===== config.mk =====
export PLATFORM = ihp-sg13g2
export DESIGN_NAME = video_in_capture
export DESIGN_NICKNAME = d
export VERILOG_FILES = /design/src/rtl/video_in_capture.sv
export SDC_FILE = /design/constraint.sdc
export NUM_CORES = 1
export LEC_CHECK = 0
export ABC_AREA = 1
export BUFFER_PORTS_ARGS = -buffer_cell sg13g2_buf_4
export CORE_MARGIN = 20
export CORE_UTILIZATION = 35
export DETAILED_ROUTE_END_ITERATION = 8
export SLEW_MARGIN = 20
export SYNTH_ARGS = -nofsm -noshare
export SYNTH_HDL_FRONTEND = slang
export SYNTH_SLANG_ARGS = --single-unit

===== constraint.sdc =====
create_clock -name clk -period 1.42 [get_ports clk]
set_clock_uncertainty 0.15 [all_clocks]
set_input_delay 0.071 -clock clk [delete_from_list [all_inputs] [get_ports clk]]
set_output_delay 0.071 -clock clk [all_outputs]
set_load 0.005 [all_outputs]

===== src/rtl/video_in_capture.sv =====
// video_in_capture
//   Receive side of a parallel camera-style video interface. The pixel clock
//   is treated as data: it is oversampled in the clk domain, and pixel_in,
//   frame_valid and line_valid are sampled on each detected falling edge.
//   Pixels are packed four per 32-bit word and the words are written to a
//   downstream FIFO. Line length and frame height are checked.
//
// Ports
//   clk          system clock; all logic runs on it
//   nRST         asynchronous active-low reset
//   clk_in       pixel clock from the source (asynchronous, <= clk/4)
//   pixel_in     8-bit pixel from the source
//   frame_valid  frame active from the source
//   line_valid   line active from the source
//   w_en         one-cycle FIFO write strobe
//   w_data       packed word, first pixel of the group in [7:0]
//   fifo_full    FIFO cannot accept a write this cycle
//   clear        synchronous clear of the sticky status flags
//   frame_done   one-cycle pulse at the end of each captured frame
//   line_err     sticky: a line ended with a pixel count other than p_WIDTH
//   frame_err    sticky: a frame ended with a line count other than p_HEIGHT
//   overflow     sticky: a word was dropped because fifo_full was high
//   frame_cnt    (only with VIDEO_IN_FRAME_CNT_EN) count of frame_done pulses
//
// Optional feature macro: VIDEO_IN_FRAME_CNT_EN
//
// state | meaning
// ------+---------------------------------------------------------------
// SYNC  | after reset; wait for fv=0 so capture starts on a frame boundary
// IDLE  | between frames; wait for fv=1
// LINE  | inside a line; every lv=1 sample is a pixel
// GAP   | inside a frame, between lines
module video_in_capture #(
    parameter int p_WIDTH  = 640,
    parameter int p_HEIGHT = 480
) (
    input  logic        clk,
    input  logic        nRST,
    input  logic        clk_in,
    input  logic [7:0]  pixel_in,
    input  logic        frame_valid,
    input  logic        line_valid,
    output logic        w_en,
    output logic [31:0] w_data,
    input  logic        fifo_full,
    input  logic        clear,
    output logic        frame_done,
    output logic        line_err,
    output logic        frame_err,
    output logic        overflow
`ifdef VIDEO_IN_FRAME_CNT_EN
    ,
    output logic [15:0] frame_cnt
`endif
);

    typedef enum logic [1:0] {SYNC, IDLE, LINE, GAP} state_t;

    state_t      state, state_nx;
    logic [2:0]  clk_in_sr;
    logic        smp;
    logic        smp_vld;
    logic [7:0]  smp_pix;
    logic        smp_fv;
    logic        smp_lv;
    logic [10:0] pix_cnt, pix_cnt_nx;
    logic [9:0]  line_cnt, line_cnt_nx;
    logic [23:0] pack, pack_nx;
    logic        capture;
    logic        wr_set;
    logic        wr_pend;
    logic        done_set;
    logic        line_err_set;
    logic        frame_err_set;

    // [0],[1] synchronize clk_in; [2] is the previous synced value.
    assign smp = clk_in_sr[2] & ~clk_in_sr[1];

    always_ff @(posedge clk or negedge nRST) begin
        if (!nRST) begin
            clk_in_sr <= '0;
            smp_vld   <= 1'b0;
            smp_pix   <= '0;
            smp_fv    <= 1'b0;
            smp_lv    <= 1'b0;
        end else begin
            clk_in_sr <= {clk_in_sr[1:0], clk_in};
            smp_vld   <= smp;
            if (smp) begin
                smp_pix <= pixel_in;
                smp_fv  <= frame_valid;
                smp_lv  <= line_valid;
            end
        end
    end

    always_ff @(posedge clk or negedge nRST) begin
        if (!nRST) begin
            state    <= SYNC;
            pix_cnt  <= '0;
            line_cnt <= '0;
            pack     <= '0;
        end else begin
            state    <= state_nx;
            pix_cnt  <= pix_cnt_nx;
            line_cnt <= line_cnt_nx;
            pack     <= pack_nx;
        end
    end

    always_comb begin
        state_nx      = state;
        pix_cnt_nx    = pix_cnt;
        line_cnt_nx   = line_cnt;
        pack_nx       = pack;
        capture       = 1'b0;
        wr_set        = 1'b0;
        done_set      = 1'b0;
        line_err_set  = 1'b0;
        frame_err_set = 1'b0;
        if (smp_vld) begin
            case (state)
                SYNC: begin
                    if (!smp_fv) state_nx = IDLE;
                end
                IDLE: begin
                    line_cnt_nx = '0;
                    pix_cnt_nx  = '0;
                    if (smp_fv) begin
                        if (smp_lv) begin
                            capture  = 1'b1;
                            state_nx = LINE;
                        end else begin
                            state_nx = GAP;
                        end
                    end
                end
                LINE: begin
                    if (smp_lv && smp_fv) begin
                        capture = 1'b1;
                    end else begin
                        // Line end; a partial word is dropped with the pack register.
                        line_err_set = (pix_cnt != 11'(p_WIDTH));
                        line_cnt_nx  = line_cnt + 10'd1;
                        pix_cnt_nx   = '0;
                        pack_nx      = '0;
                        if (!smp_fv) begin
                            done_set      = 1'b1;
                            frame_err_set = (line_cnt_nx != 10'(p_HEIGHT));
                            state_nx      = IDLE;
                        end else begin
                            state_nx = GAP;
                        end
                    end
                end
                GAP: begin
                    if (!smp_fv) begin
                        done_set      = 1'b1;
                        frame_err_set = (line_cnt != 10'(p_HEIGHT));
                        state_nx      = IDLE;
                    end else if (smp_lv) begin
                        capture  = 1'b1;
                        state_nx = LINE;
                    end
                end
                default: state_nx = SYNC;
            endcase
        end
        // pix_cnt is always 0 when entering a line, so lane 0 takes the first pixel.
        if (capture) begin
            pix_cnt_nx = pix_cnt + 11'd1;
            if (pix_cnt[1:0] == 2'd3) begin
                wr_set  = 1'b1;
                pack_nx = '0;
            end else begin
                pack_nx[8*pix_cnt[1:0] +: 8] = smp_pix;
            end
        end
    end

    // The write strobe is gated by fifo_full in the same cycle it is offered.
    assign w_en = wr_pend & ~fifo_full;

    always_ff @(posedge clk or negedge nRST) begin
        if (!nRST) begin
            wr_pend    <= 1'b0;
            w_data     <= '0;
            frame_done <= 1'b0;
            line_err   <= 1'b0;
            frame_err  <= 1'b0;
            overflow   <= 1'b0;
        end else begin
            wr_pend    <= wr_set;
            if (wr_set) w_data <= {smp_pix, pack};
            frame_done <= done_set;
            // Set has priority over clear.
            line_err   <= line_err_set  | (line_err  & ~clear);
            frame_err  <= frame_err_set | (frame_err & ~clear);
            overflow   <= (wr_pend & fifo_full) | (overflow & ~clear);
        end
    end

`ifdef VIDEO_IN_FRAME_CNT_EN
    always_ff @(posedge clk or negedge nRST) begin
        if (!nRST) frame_cnt <= '0;
        else if (done_set) frame_cnt <= frame_cnt + 16'd1;
    end
`endif

endmodule

* Word-level counts from Yosys, hierarchy flattened
Index checks and enable logic that the tools add are counted.
** Operators by class
- $add $sub $neg :: 3
- Multiply operators :: 0
- Divide/modulo/power cells :: 0
- $lt $le $gt $ge :: 0
- Equality and inequality tests :: 12
- Shift operators :: 2
- Multiplexer cells :: 39
- Bitwise logic cells :: 12
- Reduce and logical (&&, ||, !) cells :: 9
** Operators by type and width (number)
- $mux 24 :: 5
- $neg 5->34 :: 1
- $shift 8x34->24 const A :: 1
- $shiftx 8x34->24 :: 1
- $mux 11 :: 3
- $bwmux 24 :: 1
- $pmux 11 s2 :: 1
- $ne 10x9->1 const B :: 2
- $pmux 10 s2 :: 1
- $mux 1 :: 17
- $mux 2 :: 6
- $add 11x1->11 const B :: 1
- $ne 11x10->1 const B :: 1
- $add 10x1->10 const B :: 1
- $mux 10 :: 1
- $pmux 2 s4 :: 1
- $and 1x1->1 :: 6
- $eq 2x2->1 const B :: 3
- $ne 2x2->1 const B :: 3
- $ne 3x3->1 const B :: 2
- $pmux 1 s2 :: 3
- $reduce_and 3->1 :: 2
- $reduce_and 5->1 :: 1
- $reduce_bool 2->1 :: 2
- other kinds (7) :: 11
** Word-level totals
- Register bits :: 98
- Bits in latches :: 0
- RAM bits :: 0
- Bits in read-only memories :: 0
- Output and inout port bits :: 37
- Word-level logic and storage cells :: 92
- Memories kept :: 0

* Longest topological paths before layout
Gate-level depths: netlist of the first run.
- Depth in word-level cells :: 7
- Depth in mapped cells :: 10

* Worst setup path after synthesis of the first run
No wires, ideal clock.
- Path type :: register to register
- Start :: reg pix_cnt[0]
- End :: reg pix_cnt[10]
- Library setup time :: 0.119 ns
- Data arrival time :: 0.909 ns
- Setup slack :: 0.243 ns
- Cell stages (with the launch flop) :: 10
- Path buffers :: 1
- Cell sequence :: dfrbpq_1 buf_8 nand2_2 inv_2 nand4_1 nor3_2 nand3_1 nand2_1 nand2_1 nor2b_2
** On the way
- Cells in the longest elaborated chain, start to end :: 2
** RTL lines
- from (decl) :: RTL line 66 : logic [10:0] pix_cnt, pix_cnt_nx;
- from (signal assigned) :: RTL line 105 : pix_cnt <= pix_cnt_nx;
- $add 11x1->11 :: RTL line 171 : pix_cnt_nx = pix_cnt + 11'd1;
- $mux 11 :: RTL line 170 : if (capture) begin
Every way passes these cells.
A chain may end at the register's enable or synchronous reset.

* Worst setup path after layout of the first run
- Start :: reg smp_lv
- End :: reg w_data[3]
** On the way
- Cells in the longest elaborated chain, start to end :: 5
- Elaborated cells between the ends (all ways) :: 7
- Those cells by class :: mux: 6; reduce/logical: 1
** RTL lines
- from (decl) :: RTL line 65 : logic smp_lv;
- from (signal assigned) :: RTL line 92 : smp_lv <= line_valid;
- $mux 1 / $logic_and 1x1->1 (equally long branches) :: RTL line 130, 161, 139
- $mux 1, on equally long branches :: RTL line 157, 139
- $pmux 1 s2 (*) :: RTL line 122 : case (state)
- $mux 1 (*) :: RTL line 121 : if (smp_vld) begin
- $mux 1 (*) :: RTL line 170
- to (signal assigned) :: RTL line 194 : if (wr_set) w_data <= {smp_pix, pack};
- to (decl) :: RTL line 44 : output logic [31:0] w_data,
Mark *: on every way between the ends. The rest lies on a longest branch, timed or not.

==> results.yml, run 1 <==
outcome:
  status: "finished, violations left"
  violations: "fanout limit"
sta:
  min_period_ps: 1288
  fmax_mhz: 776.1
  post-route-period-util_pct: 90.74
  setup_tns_ps: 0
  rsz0062_at_grt: "no"
  slew_violations: 0
  hold_violations: 0
  fanout_violations: 1
  hold_slack_ps: 42.64
  relSlewSlack_pct: 83.06
  setup_violations: 0
  max_slew.worst_pin.slew_ps: 424.8
worst_setup_path:
  cp-start-kind: "register"
  crit_type: "register to register"
  arrival_ps: 1310
  cp.depth: 9
  worstPathCellList: "nand2_1 > nor2_1 > nand2_2 > nor2_2 > buf_8 > buf_2 > buf_4 > nor2_1 > a21oi_1"
  crit_family: "simple AND/OR/NAND/NOR gates"
  reg2reg_setup_slack_ps: 130
  critical_path_required_ps: 1440
  r2r.worst_path.cells: 9
  path_common_cell: "nor2_1"
  slowest_stage: "dfrbpq_1"
  critPathCaptureType: "register"
  path_buf_inv: 3
  max_stage_delay_ps: 200
  path_max_fanout: 8
route:
  drc: 0
  ant_nets: 0
  dr.first_iter.drc_count: 100
  drt_wl_total_um: 13280
  dr_wl_metal3_um: 5850
  wl_per_cell_um: 23.72
  dr.pass1.iters: 4
  dr_wl_metal4_um: 235
  num_vias: 3246
  avgViaCountPerCell: 5.796
  wl_metal2_um: 7176
placement:
  dpl.hpwl_um: 10230
  gp_congestion: 0.5134
  placed_area_um2: 8678
  port_buffers: 51
synthesis:
  yosysWarnings: 1
  syn_area_um2: 7622
  netlist-cell-type-count: 26
  syn_nets: 440
  ys_seq_elements: 98
  synth_top_area_share_pct: 62.99
  synth.largest_area_cell: "dfrbpq_1"
  synth_area_leaders: "dfrbpq_1 (63%), nand3_1 (4.4%), nor2_1 (4.4%)"
  ys_seq_area_share_pct: 62.99
  synthCells: 425
  syn_area_per_cell_um2: 17.93
clocking:
  clk_pin_slew_ps: 30
  cts.sink_count: 98
  root_buffer: "buf_8"
  cts_made_buffers: 17
  clk_latency_ps: 300
  cts_setup_buffers: 0
  clk_path_buf_depth: 2
  cts_tree: "built"
  h-tree-depth: 4
final_layout:
  drive_above_1_share_pct: 17.50
  final_common_cell: "dfrbpq_1"
  syn_to_final_growth_pct: 27.71
  stdcell_area_um2: 9734
  final_cell_mix: "dfrbpq_1 (98), inv_1 (62), buf_4 (52)"
  fillers: 1223
  final_net_count: 563
  diodes: 0
floorplan:
  taps: 0
  dieWidth_um: 187.6
  dieArea_um2: 35180
  die_y_um: 187.6
  pin_count: 52
  core_region_area_um2: 21170
  rows: 38
  start_util_pct: 36.01
grt:
  grt_overflow: 0
  gr-usage-all-layers_pct: 5.272
  antenna_found_initial: 0
  grt_max_degree: 17
  grt_pass1_vias: 3481
  grt_pass1_wl_um: 21720
run:
  maxCapViolations: 0
power_and_ir_drop:
  cellLeakagePower_nw: 783.7
  ir_worst_vdd_uv: 17350
  powerDensity_nw_per_um2: 852.2
min_path:
  holdCritPathClass: "register to register"
  min_path_cells: 0
[final timing paths]
path,start,end
max in group asynchronous,nRST,pack[19]
min in group asynchronous,nRST,w_data[4]
worst max-delay path,smp_lv,w_data[3]
worst max register to register,smp_lv,w_data[3]
worst min-delay path,clk_in_sr[0],clk_in_sr[1]
worst min register to register,clk_in_sr[0],clk_in_sr[1]
[synthesized netlist by cell type]
library cell,n
nor3_2,4
buf_1,4
nand3b_1,3
nand2b_1,4
nor3_1,17
inv_2,3
and3_1,3
buf_8,1
dfrbpq_1,98
buf_2,10
inv_1,49
nor2_2,3
nor2b_1,4
nor2_1,46
a21oi_2,1
mux2_1,10
nand2_1,41
a21o_1,1
nand4_1,3
nor2b_2,3
nor4_1,4
o21ai_1,36
a21oi_1,34
and2_1,1
nand3_1,37
nand2_2,5
[layer usage]
metal	track usage [%]	share of wire [%]	vias up
Metal1	-	-	1748
Metal2	13.03	54	1448
Metal3	8.472	44	47
Metal4	0.1135	1.8	3
Metal5	0	0.16	-
[cell families (layout without fill, tap and decap cells)]
| family | count (synthesis) | count (layout) | synth area share [%] |
|---|---|---|---|
| muxes | 10 | 10 | 2.380 |
| DFF | 98 | 98 | 62.99 |
| AOI/OAI and AO/OA | 72 | 72 | 8.688 |
| and+or+nand+nor | 178 | 178 | 20.28 |
| buffers and inverters | 67 | 202 | 5.665 |
[where the power goes]
group | switching, mW | internal, mW
Sequential | 0.209 | 4.52
Combinational | 0.542 | 0.490
Clock | 0.822 | 1.71
Total | 1.57 | 6.72
[final cells by class]
class                   count  area, um^2  area share (%)
multi-input cells         260        2390           24.55
clock inverters            14       76.20          0.7829
clock buffers              17       749.3           7.698
flip-flops and latches     98        4801           49.32
repair buffers            119        1428           14.67
inverters                  52       290.3           2.982
[per-stage QoR]
| stage | worst slack, ps | power [mW] | util (%) | std cells |
|---|---|---|---|---|
| 6_report | 131.5 | 8.296 | 45.99 | 560 |
| 5_1_grt | 6.470 | 8.599 | 45.99 | 560 |
| 2_1_floorplan | 242.6 | 5.247 | - | 425 |
| 3_5_place_dp | 124.6 | 5.773 | 41.00 | 515 |
| 3_3_place_gp | 165.2 | 5.741 | 41.00 | 515 |
| 4_1_cts | 123.2 | 8.354 | 45.98 | 560 |
[timing repair]
item                                   CTS  global route
hold buffers                            14             0
resized for setup                        0             1
setup endpoints to repair                0             1
endpoints found under the hold margin   32             0
[worst reg2reg max path, stage by stage, from the launching register on]
cell and delay, ps:
dfrbpq_1 200, nand2_1 100, nor2_1 90, nand2_2 100, nor2_2 80, buf_8 100
buf_2 120, buf_4 130, nor2_1 40, a21oi_1 70
[state kept, by name (all words and copies together), names as in the netlist, 2 cells and up]
| name | count |
|---|---|
| state | 2 |
| pix_cnt | 11 |
| w_data | 32 |
| pack | 24 |
| smp_pix | 8 |
| line_cnt | 10 |
| clk_in_sr | 3 |
(Power assumes the default switching activity.)
==> run 2, diff against run 1 <==
--- a/config.mk
+++ b/config.mk
@@ -5,7 +5,6 @@
 export SDC_FILE = /design/constraint.sdc
 export NUM_CORES = 1
 export LEC_CHECK = 0
-export ABC_AREA = 1
 export BUFFER_PORTS_ARGS = -buffer_cell sg13g2_buf_4
 export CORE_MARGIN = 20
 export CORE_UTILIZATION = 35
==> results.yml, run 2 <==
outcome:
  status: "finished, violations left"
  violations: "fanout limit"
final_layout:
  regMostFlops: "w_data"
  utilization_pct: 44.65
  largest_reg_flops: 32
  multi_input_area_um2: 2713
  diodes: 0
  fillers: 1255
  stdcell_area_um2: 9921
  seqCellArea_um2: 4801
  syn_to_final_growth_pct: 24.36
  final_net_count: 525
  drive_above_1_share_pct: 16.67
  instances_no_fill: 522
  final_cell_mix: "dfrbpq_1 (98), mux2_1 (55), buf_4 (52)"
  largestRegisters: "w_data (32), pack (24), pix_cnt (11)"
  final_common_cell: "dfrbpq_1"
clocking:
  clk_pin_slew_ps: 30
  cts.sink_count: 98
  root_buffer: "buf_8"
  cts_made_buffers: 17
  clk_path_buf_depth: 2
  clk_latency_ps: 300
  cts_tree: "built"
  h-tree-depth: 4
sta:
  max_slew.worst_pin.slew_ps: 292.5
  setup_violations: 0
  slew_violations: 0
  setup_tns_ps: 0
  post-route-period-util_pct: 93.18
  fanout_violations: 1
  relSlewSlack_pct: 88.33
  setup_slack_ps: 96.83
  rsz0062_at_grt: "no"
  hold_violations: 0
  fmax_mhz: 755.8
  min_period_ps: 1323
synthesis:
  ys_seq_elements: 98
  syn_area_um2: 7978
  syn_area_per_cell_um2: 20.25
  synth_top_area_share_pct: 60.18
  ys_seq_area_share_pct: 60.18
  syn_nets: 409
  yosys.cell_count.top_type: "dfrbpq_1"
  synth_common_cells: "dfrbpq_1 (98), mux2_1 (55), inv_1 (37), o21ai_1 (35), nand2_1 (33)"
  yosysWarnings: 1
  synth_ff_type: "dfrbpq_1"
  netlist-cell-type-count: 30
  synth.largest_area_cell: "dfrbpq_1"
  synthCells: 394
  synth_area_leaders: "dfrbpq_1 (60%), mux2_1 (13%), o21ai_1 (4.0%)"
placement:
  dp_slack_ps: 93.81
  gp_congestion: 0.4991
  port_buffers: 51
  dpl.hpwl_um: 10020
  placed_area_um2: 8816
  place_inst: 475
power_and_ir_drop:
  ir_worst_vdd_uv: 12270
  cellLeakagePower_nw: 848.8
  powerDensity_nw_per_um2: 863.9
grt:
  antenna_found_initial: 0
  grt_pass1_vias: 3313
  grt_max_degree: 17
  grt_overflow: 0
  grt_pass1_wl_um: 21230
  gr-usage-all-layers_pct: 5.072
worst_setup_path:
  critical_path_required_ps: 1450
  path_max_fanout: 7
  critPathCaptureType: "register"
  arrival_ps: 1350
  cp-start-kind: "register"
  crit_type: "register to register"
floorplan:
  dieArea_um2: 36470
  die_y_um: 191.0
  pin_count: 52
  core_region_area_um2: 22220
  taps: 0
  rows: 39
  dieWidth_um: 191.0
  start_util_pct: 35.91
route:
  dr_wl_metal4_um: 193
  num_vias: 3082
  drc: 0
  dr.pass1.iters: 4
  dr.first_iter.drc_count: 162
  avgViaCountPerCell: 5.904
  wl_per_cell_um: 25.29
  drt_wl_total_um: 13200
  ant_nets: 0
  dr_wl_metal3_um: 5894
  wl_metal2_um: 7109
min_path:
  holdCritPathClass: "register to register"
run:
  maxCapViolations: 0
[run 2: path summary, 6_finish.rpt]
kind                               from      endpoint  slack (ps)  cells after the start
min in group asynchronous          nRST     w_data[5]         210                      2
max in group asynchronous          nRST    smp_pix[7]         300                      5
max reg2reg                      smp_fv    w_data[14]         100                      6
min reg2reg                clk_in_sr[0]  clk_in_sr[1]          40                      0
max                              smp_fv    w_data[14]         100                      6
min                        clk_in_sr[0]  clk_in_sr[1]          40                      0
[run 2: routing by layer]
metal | vias to the layer above | global-route usage (%) | share of wire (%)
Metal1 | 1651 | - | -
Metal2 | 1398 | 12.22 | 54
Metal3 | 31 | 8.271 | 45
Metal4 | 2 | 0.2719 | 1.5
Metal5 | - | 0 | 0.038
[run 2: kinds of logic (layout without fill, tap and decap cells)]
kind of cell / count (synthesis) / in the layout / share of synthesized area (%)
AO/OA/AOI/OAI: 60 / 60 / 7.253
flip-flops: 98 / 98 / 60.18
buffers and inverters: 55 / 183 / 5.890
AND/OR/NAND/NOR: 126 / 126 / 14.17
multiplexers: 55 / 55 / 12.51
[run 2: repair_timing]
action,CTS,global route
setup endpoints to repair,0,16
gates resized for setup,0,4
endpoints found under the hold margin,28,0
setup buffers,0,1
hold buffers,15,0
[run 2: area by class of cell]
| type | instances | share of cell area (%) |
|---|---|---|
| flip-flops and latches | 98 | 48.39 |
| multi-input cells | 241 | 27.34 |
| repair buffers | 115 | 13.92 |
| clock buffers | 17 | 7.553 |
| inverters | 37 | 2.030 |
| clock inverters | 14 | 0.7681 |
[run 2: report_power, final]
group          switching, mW  total (mW)  internal, mW
logic                  0.488        1.11         0.624
registers              0.305        4.92          4.61
clock network          0.826        2.54          1.71
[run 2: through the flow]
stage	hold WS, ps	total power, mW
2_1_floorplan	-46.77	5.514
3_3_place_gp	13.92	6.012
3_5_place_dp	15.94	6.039
4_1_cts	45.11	8.614
5_1_grt	50.51	8.891
6_report	43.95	8.571
[run 2: critical path: stages (launching register included)]
cell and delay, ps:
dfrbpq_1 240, nand3_1 170, nor2_2 130, nand3_1 110, buf_4 130, buf_1 130
mux2_1 150
==> run 3, diff against run 2 <==
--- a/config.mk
+++ b/config.mk
@@ -7,8 +7,9 @@
 export LEC_CHECK = 0
 export BUFFER_PORTS_ARGS = -buffer_cell sg13g2_buf_4
 export CORE_MARGIN = 20
-export CORE_UTILIZATION = 35
+export CORE_UTILIZATION = 50
 export DETAILED_ROUTE_END_ITERATION = 8
+export PLACE_DENSITY = 0.72
 export SLEW_MARGIN = 20
 export SYNTH_ARGS = -nofsm -noshare
 export SYNTH_HDL_FRONTEND = slang
==> results.yml, run 3 (synthesis results as in run 2) <==
outcome:
  status: "finished, violations left"
  violations: "fanout limit"
final_layout:
  largest_reg_flops: 32
  syn_to_final_growth_pct: 19.72
  stdcell_area_um2: 9551
  final_common_cell: "dfrbpq_1"
  drive_above_1_share_pct: 17.08
  regMostFlops: "w_data"
  utilization_pct: 62.79
  final_cell_mix: "dfrbpq_1 (97), mux2_1 (55), buf_4 (54)"
  diodes: 0
  largestRegisters: "w_data (32), pack (24), pix_cnt (11)"
  final_net_count: 524
worst_setup_path:
  worstPathCellList: "nand3_1 > nor2_2 > nand3_1 > buf_4 > buf_2 > mux2_1"
  cp.depth: 6
  path_common_cell: "nand3_1"
  cp-start-kind: "register"
  slowest_stage: "dfrbpq_1"
  critical_path_required_ps: 1490
  crit_type: "register to register"
  startpoint: "smp_fv"
  arrival_ps: 1430
  max_stage_delay_ps: 230
  reg2reg_to: "w_data[23]"
  path_buf_inv: 2
  cp-endpoint: "w_data[23]"
  path_max_fanout: 8
  r2r-start: "smp_fv"
  reg2reg_setup_slack_ps: 60
  r2r.worst_path.cells: 6
  critPathCaptureType: "register"
  crit_family: "simple AND/OR/NAND/NOR gates"
grt:
  grt_max_degree: 17
  grt_pass1_vias: 3263
  gr-usage-all-layers_pct: 6.467
  antenna_found_initial: 0
  grt_overflow: 0
  grt_pass1_wl_um: 20840
power_and_ir_drop:
  combPwrFrac_pct: 14.7
  p_sw_share_pct: 19.44
  seq_power_share_pct: 64.8
  p_int_mw: 6.113
  ir_worst_vdd_uv: 16070
  power_mw: 7.588
  pwr-share-clk_pct: 20.4
  p_switching_mw: 1.475
  cellLeakagePower_nw: 420.7
  powerDensity_nw_per_um2: 794.5
floorplan:
  core_region_area_um2: 15210
  taps: 0
  pin_count: 52
  rows: 32
  start_util_pct: 52.45
  dieWidth_um: 166.3
  dieArea_um2: 27660
  die_y_um: 166.3
clocking:
  clk_pin_slew_ps: 40
  cts.sink_count: 98
  cts_tree: "built"
  cts_made_buffers: 17
  clk_latency_ps: 340
  h-tree-depth: 4
  clk_path_buf_depth: 2
  root_buffer: "buf_4"
route:
  drc: 0
  dr.first_iter.drc_count: 187
  ant_nets: 0
  avgViaCountPerCell: 5.967
  wl_per_cell_um: 24.81
  drt_wl_total_um: 12930
  dr.pass1.iters: 4
  num_vias: 3109
sta:
  max_slew.worst_pin.slew_ps: 263.4
  slew_violations: 0
  setup_slack_ps: 63.50
  fmax_mhz: 737.2
  setup_violations: 0
  fanout_violations: 1
  post-route-period-util_pct: 95.53
  hold_violations: 0
  relSlewSlack_pct: 89.50
  min_period_ps: 1356
placement:
  port_buffers: 51
  gp_congestion: 0.5128
  dp_slack_ps: 43.50
  dpl.hpwl_um: 9662
  placed_area_um2: 8807
run:
  maxCapViolations: 0
min_path:
  holdCritPathClass: "register to register"
-- run 3: cell types whose count changed in the layout (fill, tap and decap cells not counted), sizes merged --
cell	delta
buf	-1
-- run 3: timing repair --
item	in CTS	in global routing
resized for setup	0	3
setup endpoints to repair	0	26
setup buffers	0	3
hold endpoints to repair	36	0
hold buffers	15	0
-- run 3: final cells by class --
type | count | area (um^2)
clock buffer | 17 | 391.9
clock inverter | 14 | 76.20
fill | 731 | 5661
inverter | 37 | 201.4
multi-input combinational | 241 | 2713
sequential | 98 | 4803
timing repair buffer | 114 | 1366
-- run 3: metrics by stage --
step	hold slack (ps)	std cells	setup TNS, ps
2_1_floorplan	-46.77	394	0
3_3_place_gp	13.59	472	0
3_5_place_dp	13.64	472	0
4_1_cts	36.44	518	0
5_1_grt	33.09	521	-30.43
6_report	46.91	521	0
-- run 3: routing by layer --
layer / up-vias / global-route usage, % / part of all wire, % / routed length, um
Metal5: - / 0 / 0 / 0
Metal1: 1662 / - / - / -
Metal3: 35 / 9.916 / 42 / 5480
Metal2: 1412 / 16.75 / 56 / 7262
Metal4: 0 / 0 / 1.4 / 183
-- run 3: power groups by stage --
| stage | logic [mW] | clock network [mW] | registers (mW) |
|---|---|---|---|
| 2_1_floorplan | 0.682 | 0 | 4.83 |
| 3_3_place_gp | 1.06 | 0 | 4.95 |
| 3_5_place_dp | 1.08 | 0 | 4.97 |
| 4_1_cts | 1.12 | 1.59 | 4.93 |
| 5_1_grt | 1.23 | 1.68 | 4.98 |
| 6_report | 1.12 | 1.55 | 4.92 |
-- run 3: how the worst min path moves through the flow --
stage | start | endpoint | slack [ps] | cells past startpoint
floorplan | clk_in | clk_in_sr[0] | -50 | 0
global placement | clk_in | clk_in_sr[0] | 10 | 1
finish | clk_in_sr[0] | clk_in_sr[1] | 50 | 0
detailed placement | clk_in | clk_in_sr[0] | 10 | 1
CTS | clk_in | clk_in_sr[0] | 40 | 2
global route | clk_in | clk_in_sr[0] | 30 | 2
